## src/rtl/voq_sched_if.sv

```systemverilog
// Request/result bundle between the VOQ scheduler and its requester.
// The master side issues scheduling requests and reads back the match;
// the slave side is the scheduler itself.
interface voq_sched_if;
  logic        sched_start;
  logic [15:0] voq_empty;
  logic        busy;
  logic        sched_valid;
  logic [3:0]  grant_valid;
  logic [7:0]  grant_egress;
  logic [3:0]  egress_taken;

  modport master (
    output sched_start, voq_empty,
    input  busy, sched_valid, grant_valid, grant_egress, egress_taken
  );

  modport slave (
    input  sched_start, voq_empty,
    output busy, sched_valid, grant_valid, grant_egress, egress_taken
  );
endinterface

```

## src/rtl/voq_sched_ctrl.sv

```systemverilog
// Per-slot crossbar scheduler for a 4x4 VOQ switch.
// Each round visits the four ingresses one per cycle, starting from a rotating
// ingress pointer. Every ingress claims the first non-empty VOQ whose egress is
// still free, scanning from its own rotating egress pointer. Pointers advance
// after each round so that both ingress and egress priorities rotate.
module voq_sched_ctrl #(
  parameter int N_PORT = 4
) (
  input logic       clk,
  input logic       reset_n,
  voq_sched_if.slave bus
);

  typedef enum logic [1:0] {IDLE, PICK, DONE} state_t;

  state_t              state_q;
  logic [1:0]          step_q;
  logic [1:0]          inPtr_q;
  logic [1:0]          egPtr_q [N_PORT];
  logic [15:0]         emptyMask_q;
  logic                busy_q;
  logic                schedValid_q;
  logic [N_PORT-1:0]   grantValid_q;
  logic [2*N_PORT-1:0] grantEgress_q;
  logic [N_PORT-1:0]   egressTaken_q;

  logic [1:0] pickIng;
  logic [1:0] pickCand;
  logic       pickFound_d;
  logic [1:0] pickEgress_d;

  // Round-robin egress search for the ingress served in the current step.
  always_comb begin
    pickIng      = inPtr_q + step_q;
    pickCand     = 2'd0;
    pickFound_d  = 1'b0;
    pickEgress_d = 2'd0;
    for (int k = 0; k < N_PORT; k++) begin
      pickCand = egPtr_q[pickIng] + 2'(k);
      if (!pickFound_d && !emptyMask_q[{pickIng, pickCand}] && !egressTaken_q[pickCand]) begin
        pickFound_d  = 1'b1;
        pickEgress_d = pickCand;
      end
    end
  end

  // Scheduler FSM: latch request, walk ingresses, publish match, rotate pointers.
  always_ff @(posedge clk) begin
    if (!reset_n) begin
      state_q       <= IDLE;
      step_q        <= 2'd0;
      inPtr_q       <= 2'd0;
      for (int i = 0; i < N_PORT; i++) egPtr_q[i] <= 2'd0;
      emptyMask_q   <= 16'd0;
      busy_q        <= 1'b0;
      schedValid_q  <= 1'b0;
      grantValid_q  <= '0;
      grantEgress_q <= '0;
      egressTaken_q <= '0;
    end else begin
      case (state_q)
        IDLE: begin
          if (bus.sched_start) begin
            emptyMask_q   <= bus.voq_empty;
            step_q        <= 2'd0;
            grantValid_q  <= '0;
            grantEgress_q <= '0;
            egressTaken_q <= '0;
            busy_q        <= 1'b1;
            state_q       <= PICK;
          end
        end
        PICK: begin
          if (pickFound_d) begin
            grantValid_q[pickIng]                <= 1'b1;
            grantEgress_q[{pickIng, 1'b0} +: 2]  <= pickEgress_d;
            egressTaken_q[pickEgress_d]          <= 1'b1;
          end
          step_q <= step_q + 2'd1;
          if (step_q == 2'd3) begin
            schedValid_q <= 1'b1;
            state_q      <= DONE;
          end
        end
        DONE: begin
          schedValid_q <= 1'b0;
          busy_q       <= 1'b0;
          inPtr_q      <= inPtr_q + 2'd1;
          for (int i = 0; i < N_PORT; i++) begin
            if (grantValid_q[i]) egPtr_q[i] <= grantEgress_q[2*i +: 2] + 2'd1;
          end
          state_q <= IDLE;
        end
        default: state_q <= IDLE;
      endcase
    end
  end

  assign bus.busy         = busy_q;
  assign bus.sched_valid  = schedValid_q;
  assign bus.grant_valid  = grantValid_q;
  assign bus.grant_egress = grantEgress_q;
  assign bus.egress_taken = egressTaken_q;

endmodule
```

## src/flat_wrapper.sv

```systemverilog
// flat-port wrapper written by rule: the top's interface ports become plain ports
module voq_sched_ctrl_flat 
#(
  parameter int N_PORT = 4
)
  (clk, reset_n, bus_sched_start, bus_voq_empty, bus_busy, bus_sched_valid, bus_grant_valid, bus_grant_egress, bus_egress_taken);
  voq_sched_if bus_i ();
  input logic clk;
  input logic reset_n;
  input wire logic [$bits(bus_i.sched_start)-1:0] bus_sched_start;
  input wire logic [$bits(bus_i.voq_empty)-1:0] bus_voq_empty;
  output wire logic [$bits(bus_i.busy)-1:0] bus_busy;
  output wire logic [$bits(bus_i.sched_valid)-1:0] bus_sched_valid;
  output wire logic [$bits(bus_i.grant_valid)-1:0] bus_grant_valid;
  output wire logic [$bits(bus_i.grant_egress)-1:0] bus_grant_egress;
  output wire logic [$bits(bus_i.egress_taken)-1:0] bus_egress_taken;
  assign bus_i.sched_start = bus_sched_start;
  assign bus_i.voq_empty = bus_voq_empty;
  assign bus_busy = bus_i.busy;
  assign bus_sched_valid = bus_i.sched_valid;
  assign bus_grant_valid = bus_i.grant_valid;
  assign bus_grant_egress = bus_i.grant_egress;
  assign bus_egress_taken = bus_i.egress_taken;
  voq_sched_ctrl #(.N_PORT(N_PORT)) u_core (.clk(clk), .reset_n(reset_n), .bus(bus_i));
endmodule
```

## config.mk

```make
export PLATFORM = asap7
export DESIGN_NAME = voq_sched_ctrl_flat
export DESIGN_NICKNAME = d
export VERILOG_FILES = /design/src/rtl/voq_sched_if.sv /design/src/rtl/voq_sched_ctrl.sv /design/src/flat_wrapper.sv
export SDC_FILE = /design/constraint.sdc
export NUM_CORES = 1
export LEC_CHECK = 0
export BUFFER_PORTS_ARGS = -buffer_cell BUFx2_ASAP7_75t_R
export CORE_UTILIZATION = 40
export CORNER = BC
export CTS_BUF_LIST = BUFx4_ASAP7_75t_R
export CTS_CLUSTER_SIZE = 28
export DETAILED_ROUTE_END_ITERATION = 10
export SLEW_MARGIN = 10
export SYNTH_ARGS = -nofsm -noshare
export SYNTH_HDL_FRONTEND = slang
export SYNTH_SLANG_ARGS = --single-unit
export TNS_END_PERCENT = 20
```

## constraint.sdc

```tcl
# times in ps, capacitances in fF
create_clock -name clk -period 1110 [get_ports clk]
set_clock_uncertainty 10 [all_clocks]
set_input_delay 111 -clock clk [delete_from_list [all_inputs] [get_ports clk]]
set_output_delay 111 -clock clk [all_outputs]
set_load 1 [all_outputs]
```

==> results.json, run 1 <==
{
  "ant_nets": 0,
  "cts_sinks": 48,
  "rsz0062_at_grt": "no",
  "ctsHoldBuffers": 0,
  "m3_length_um": 524,
  "p_comb_frac": 0.359,
  "relSlewSlack": 0.2683,
  "holdWs_ps": 31.10,
  "grt-ovfl-total": 0,
  "drt_iter0_markers": 97,
  "peakVddDrop_v": 0.001148,
  "path_cells": "XNOR2x1, AND2x2, OR3x1, NAND2x2, AO21x1, AND4x1, AND4x1, OA31x2, AND2x2, AND3x1, OA21x2",
  "track_usage": 0.07568,
  "crit_start": "u_core.inPtr_q[0]",
  "syn_area_um2": 47.74,
  "regToRegSetupSlack_ps": 668,
  "power.share.sequential": 0.431,
  "post_drt_wl_per_cell_um": 2.162,
  "arrival_ps": 470,
  "h-tree-depth": 2,
  "synth_common_cells": "DFFHQNx1, NAND2x1, AO21x1, INVx1, OA211x2",
  "cts_resized": 0,
  "synth.most_common_cell": "DFFHQNx1",
  "cts_buffers": 5,
  "hold_violations": 0,
  "core_um2": 117.2,
  "drtPass1Iterations": 4,
  "drive_gt1_frac": 0.3865,
  "portBuffers": 36,
  "grt_max_degree": 48,
  "path_max_fanout": 17,
  "rr_startpoint": "u_core.inPtr_q[0]",
  "dpl.cell_count": 473,
  "synthFlopType": "DFFHQNx1",
  "pwr-share-clk": 0.210,
  "dieArea_um2": 167.0,
  "total_power_mw": 0.1732,
  "p_switching_mw": 0.06051,
  "final_core_util": 0.4362,
  "setup_violations": 0,
  "nets": 419,
  "chipHeight_um": 12.92,
  "grt_pass1_vias": 3255,
  "cts_tree": "built",
  "postCtsSetupBuffers": 0,
  "endpoint": "u_core.bus.grant_egress[6]",
  "clock_path_buffers": 2,
  "fp.dieW_um": 12.92,
  "synth_nets": 399,
  "drcViolationCount": 0,
  "fmax_mhz": 2262,
  "fin_ws_ps": 668.0,
  "crit_required_ps": 1138,
  "reg2regPathDepth": 11,
  "clk_latency_ps": 45,
  "dp_hpwl_um": 784.2,
  "status": "complete, no violations",
  "p_leak_nw": 33.46,
  "postRouteWirelength_um": 1040,
  "wl_m2_um": 411,
  "timing.rr.end": "u_core.bus.grant_egress[6]",
  "worstMarginPinSlew_ps": 234.2,
  "fin_crit_ps": 442.0,
  "finalCritPeriodShare": 0.3982,
  "dr_total_vias": 3570,
  "finalSetupTns_ps": 0,
  "min_path_type": "flip-flop to flip-flop",
  "final_cell_area_um2": 51.13,
  "internal_power_mw": 0.1127,
  "syn_inst": 380,
  "ys_ff_latch": 48,
  "cp_slowest_cell": "DFFHQNx1",
  "yosysSeqAreaShare": 0.2932,
  "cts_root_buf": "BUFx4",
  "ioPinCount": 37,
  "place_worst_setup_slack_ps": 673.8,
  "cts.reportedPaths.clkPinSlew_ps": 21,
  "ys_top_cells_by_area": "DFFHQNx1, OA211x2, NAND2x1",
  "drv_slew": 0,
  "slowest_delay_ps": 60,
  "powerDensity_nw_per_um2": 3388,
  "startpoint_type": "flip-flop",
  "avgSynthCellArea_um2": 0.1256,
  "synth_cell_types": 45,
  "cap_violations": 0,
  "yosysTopAreaCellShare": 0.2932,
  "end_kind": "flip-flop",
  "yosysWarnings": 1,
  "finalNonFillerCells": 481,
  "gp_congestion": 0.6315,
  "start_util": 0.4072,
  "m4_length_um": 80,
  "num_rows": 40,
  "yosys.area.top_type": "DFFHQNx1",
  "via_per_inst": 7.422,
  "dpl-instance-area_um2": 50.16,
  "criticalPathCategory": "flip-flop to flip-flop",
  "switching_share": 0.3493,
  "grt_pass1_wl_um": 1603,
  "antenna_cells": 0,
  "async_reset_ff_frac": 0,
  "area_delta_synth_final_pct": 7.117
}
routing by layer:
metal  part of all wire  global-route usage  vias to the layer above
M3                 0.50              0.1578                      200
M6                    0                   0                        0
M5                0.023             0.01963                        0
M4                0.077             0.01780                       30
M7                    0                   0                        -
M2                 0.40              0.1715                     1941
M1                    -                   -                     1399
cell type report:
type | count | area (um2)
Tap cell | 80 | 2.333
Fill cell | 619 | 66.09
Timing Repair Buffer | 36 | 2.624
Inverter | 30 | 1.312
Clock inverter | 3 | 0.4666
Multi-Input combinational cell | 279 | 29.89
Sequential cell | 48 | 14.00
Clock buffer | 5 | 0.5103
worst max-delay path, delay by kind of cell (launching register included):
family           cells  cell delay (ps)
AND/OR/NAND/NOR      7              226
AO/OA/AOI/OAI        3               78
flip-flops           1               60
XOR/XNOR             1               47
kinds of logic (layout without fill, tap and decap cells):
group           count (synthesis)  count (layout)  share of synthesized area
flops                          48              48                     0.2932
xor+xnor                       14              14                    0.04795
buf+inv                        53              74                    0.08064
simple gates                  156             156                     0.3161
compound gates                109             109                     0.2621
placed cells by master, fill, tap and decap left out, drive strengths merged:
master / Yosys / final
AND2: 24 / 24
AND3: 31 / 31
AND4: 14 / 14
AND5: 2 / 2
AO21: 33 / 33
AO211: 3 / 3
AO22: 3 / 3
AO221: 3 / 3
AO32: 4 / 4
AO33: 3 / 3
AOI21: 4 / 4
AOI211: 1 / 1
AOI22: 3 / 3
BUF: 23 / 41
CKINVDC: 0 / 1
DFFHQN: 48 / 48
INV: 30 / 32
NAND2: 39 / 39
NAND3: 3 / 3
NOR2: 5 / 5
NOR3: 1 / 1
OA21: 15 / 15
OA211: 29 / 29
OA22: 1 / 1
OA222: 1 / 1
OA31: 1 / 1
OAI21: 4 / 4
OAI22: 1 / 1
OR2: 8 / 8
OR3: 25 / 25
OR4: 4 / 4
XNOR2: 5 / 5
XOR2: 9 / 9
flip-flops by register name, summed over array words and instances (netlist names):
name	cells
u_core.bus.grant_valid	4
u_core.bus.busy	1
u_core.bus.sched_valid	1
u_core.bus.egress_taken	4
u_core.bus.grant_egress	8
u_core.emptyMask_q	16
u_core.state_q	2
u_core.step_q	2
u_core.inPtr_q	2
u_core.egPtr_q	8
worst min-delay path by stage:
stage / cells past startpoint / end / start
CTS: 1 / u_core.bus.grant_valid[3] / u_core.bus.grant_valid[3]
detailed placement: 1 / u_core.bus.grant_valid[3] / u_core.bus.grant_valid[3]
global placement: 1 / u_core.bus.grant_valid[1] / u_core.bus.grant_valid[1]
global route: 1 / u_core.bus.grant_valid[3] / u_core.bus.grant_valid[3]
finish: 1 / u_core.bus.grant_valid[1] / u_core.bus.grant_valid[1]
floorplan: 1 / u_core.bus.grant_valid[0] / u_core.bus.grant_valid[0]
power by group through the flow:
| stage | Sequential (mW) | Clock, mW | Combinational (mW) |
|---|---|---|---|
| after floorplan | 0.0759 | 0 | 0.0571 |
| after detailed placement | 0.0773 | 0 | 0.0618 |
| after global routing | 0.0750 | 0.0389 | 0.0649 |
| final | 0.0747 | 0.0363 | 0.0622 |
| after CTS | 0.0746 | 0.0369 | 0.0620 |
| after global placement | 0.0773 | 0 | 0.0617 |
Power figures use the tool's default switching activity.
==> run 2: changes to the inputs <==
- clock period: 1110 -> 410 ps (I/O delays scaled with it)
==> run 2 against run 1 <==
  * Combinational power increased to 2.8 times the previous value
  * Clock power rose to 2.5 times the previous value
  * Highest routed layer unchanged
  * Routed wire length increased by 3.5%
  * Critical path depth up 1
  * Die area is the same
==> results.json, run 2 (synthesized netlist as in run 1, its figures left out) <==
{
  "status": "complete, no violations",
  "relSlewSlack": 0.6586,
  "reg2regPathDepth": 12,
  "dr_total_vias": 3630,
  "hold_violations": 0,
  "portBuffers": 36,
  "fmax_mhz": 2523,
  "rsz0062_at_grt": "no",
  "drtPass1Iterations": 4,
  "drcViolationCount": 0,
  "core_um2": 117.2,
  "post_drt_wl_per_cell_um": 2.178,
  "layout_common_cells": "DFFHQNx1, BUFx2, NAND2x1, INVx1, AO21x1",
  "drive_gt1_frac": 0.4058,
  "drt_iter0_markers": 120,
  "worstMarginPinSlew_ps": 109.2,
  "cts_buffers": 5,
  "dpl-instance-area_um2": 51.55,
  "startpoint_type": "flip-flop",
  "cts_tree": "built",
  "holdWs_ps": 4.926,
  "endpoint": "u_core.bus.grant_egress[6]",
  "regToRegSetupSlack_ps": 14,
  "ctsHoldBuffers": 0,
  "path_max_fanout": 12,
  "timing.rr.end": "u_core.bus.grant_egress[6]",
  "final_common_cell": "DFFHQNx1",
  "powerDensity_nw_per_um2": 8910,
  "cts.reportedPaths.clkPinSlew_ps": 22,
  "rr_startpoint": "u_core.inPtr_q[1]",
  "cts_sinks": 48,
  "finalNonFillerCells": 494,
  "gp_congestion": 0.6296,
  "postRouteWirelength_um": 1076,
  "final_cell_area_um2": 52.21,
  "end_kind": "flip-flop",
  "area_delta_synth_final_pct": 9.377,
  "crit_start": "u_core.inPtr_q[1]",
  "cts_root_buf": "BUFx4",
  "final_core_util": 0.4454,
  "num_rows": 40,
  "crit_required_ps": 437,
  "track_usage": 0.07902,
  "seq_area_um2": 14.00,
  "dpl.cell_count": 487,
  "finalSetupTns_ps": 0,
  "largest_reg_flops": 16,
  "clk_latency_ps": 44,
  "h-tree-depth": 2,
  "setup_violations": 0,
  "postCtsSetupBuffers": 0,
  "grt_max_degree": 48,
  "grt_pass1_vias": 3315,
  "antenna_cells": 0,
  "grt_pass1_wl_um": 1681,
  "peakVddDrop_v": 0.002585,
  "criticalPathCategory": "flip-flop to flip-flop",
  "hold_start": "bus_voq_empty[6]",
  "min_path_type": "primary input to flip-flop",
  "total_power_mw": 0.4652,
  "finalCritPeriodShare": 0.9666,
  "ant_nets": 0,
  "chipHeight_um": 12.92,
  "arrival_ps": 423,
  "grt-ovfl-total": 0,
  "fp.dieW_um": 12.92,
  "ioPinCount": 37,
  "cap_violations": 0,
  "clock_path_buffers": 2,
  "via_per_inst": 7.348,
  "dp_hpwl_um": 823.5,
  "dieArea_um2": 167.0,
  "nets": 433,
  "drv_slew": 0,
  "fin_ws_ps": 13.70,
  "start_util": 0.4072,
  "hold_depth": 2,
  "p_leak_nw": 35.49,
  "multi_input_comb_area_um2": 29.89,
  "cts_resized": 0,
  "largest_register": "u_core.emptyMask_q",
  "fin_crit_ps": 396.3,
  "place_worst_setup_slack_ps": 12.75,
  "fill_cells": 625
}
==> run 2: cell count changes in the layout (fill, tap and decap cells not counted) <==
cell          before  now
BUFx6f             0    3
BUFx3              0   11
CKINVDCx5p33       1    0
INVx2              1    0
INVx4              1    0
INVx3              0    2
==> run 2: report_power, final <==
group	switching, mW	internal, mW	total, mW	leakage (nW)
Sequential	0.0127	0.189	0.202	7.83
Combinational	0.0878	0.0840	0.172	27.2
Clock	0.0591	0.0322	0.0913	0.478
Total	0.160	0.306	0.465	35.5
==> run 2: how the worst min path moves through the flow <==
stage	end	slack [ps]
after detailed placement	u_core.bus.grant_valid[3]	30
after global placement	u_core.bus.grant_valid[1]	29
after floorplan	u_core.bus.grant_valid[0]	28
after CTS	u_core.emptyMask_q[10]	4
final	u_core.emptyMask_q[6]	5
after global routing	u_core.emptyMask_q[4]	3
==> run 2: worst max-delay path: stages, from the launching register on <==
cell and delay [ps]:
DFFHQNx1 50, XOR2x1 29, XOR2x2 35, OR3x2 43
NAND2x2 23, BUFx3 20, OR2x2 15, AND4x1 33
AND3x4 26, OA31x2 39, AND2x2 23, AND3x1 18
OA21x2 15
==> run 2: layout make-up <==
class | instances | area share
multi-input cells | 279 | 0.5725
flip-flops and latches | 48 | 0.2681
inverters | 30 | 0.02513
clock buffers | 5 | 0.009774
repair buffers | 50 | 0.07707
well taps | 80 | 0.04468
clock inverters | 2 | 0.002793
==> run 2: per-layer routing <==
layer	track usage	routed length (um)
M4	0.01708	81
M3	0.1589	530
M2	0.1881	437
M7	0	0
M6	0	0
M5	0.02012	27
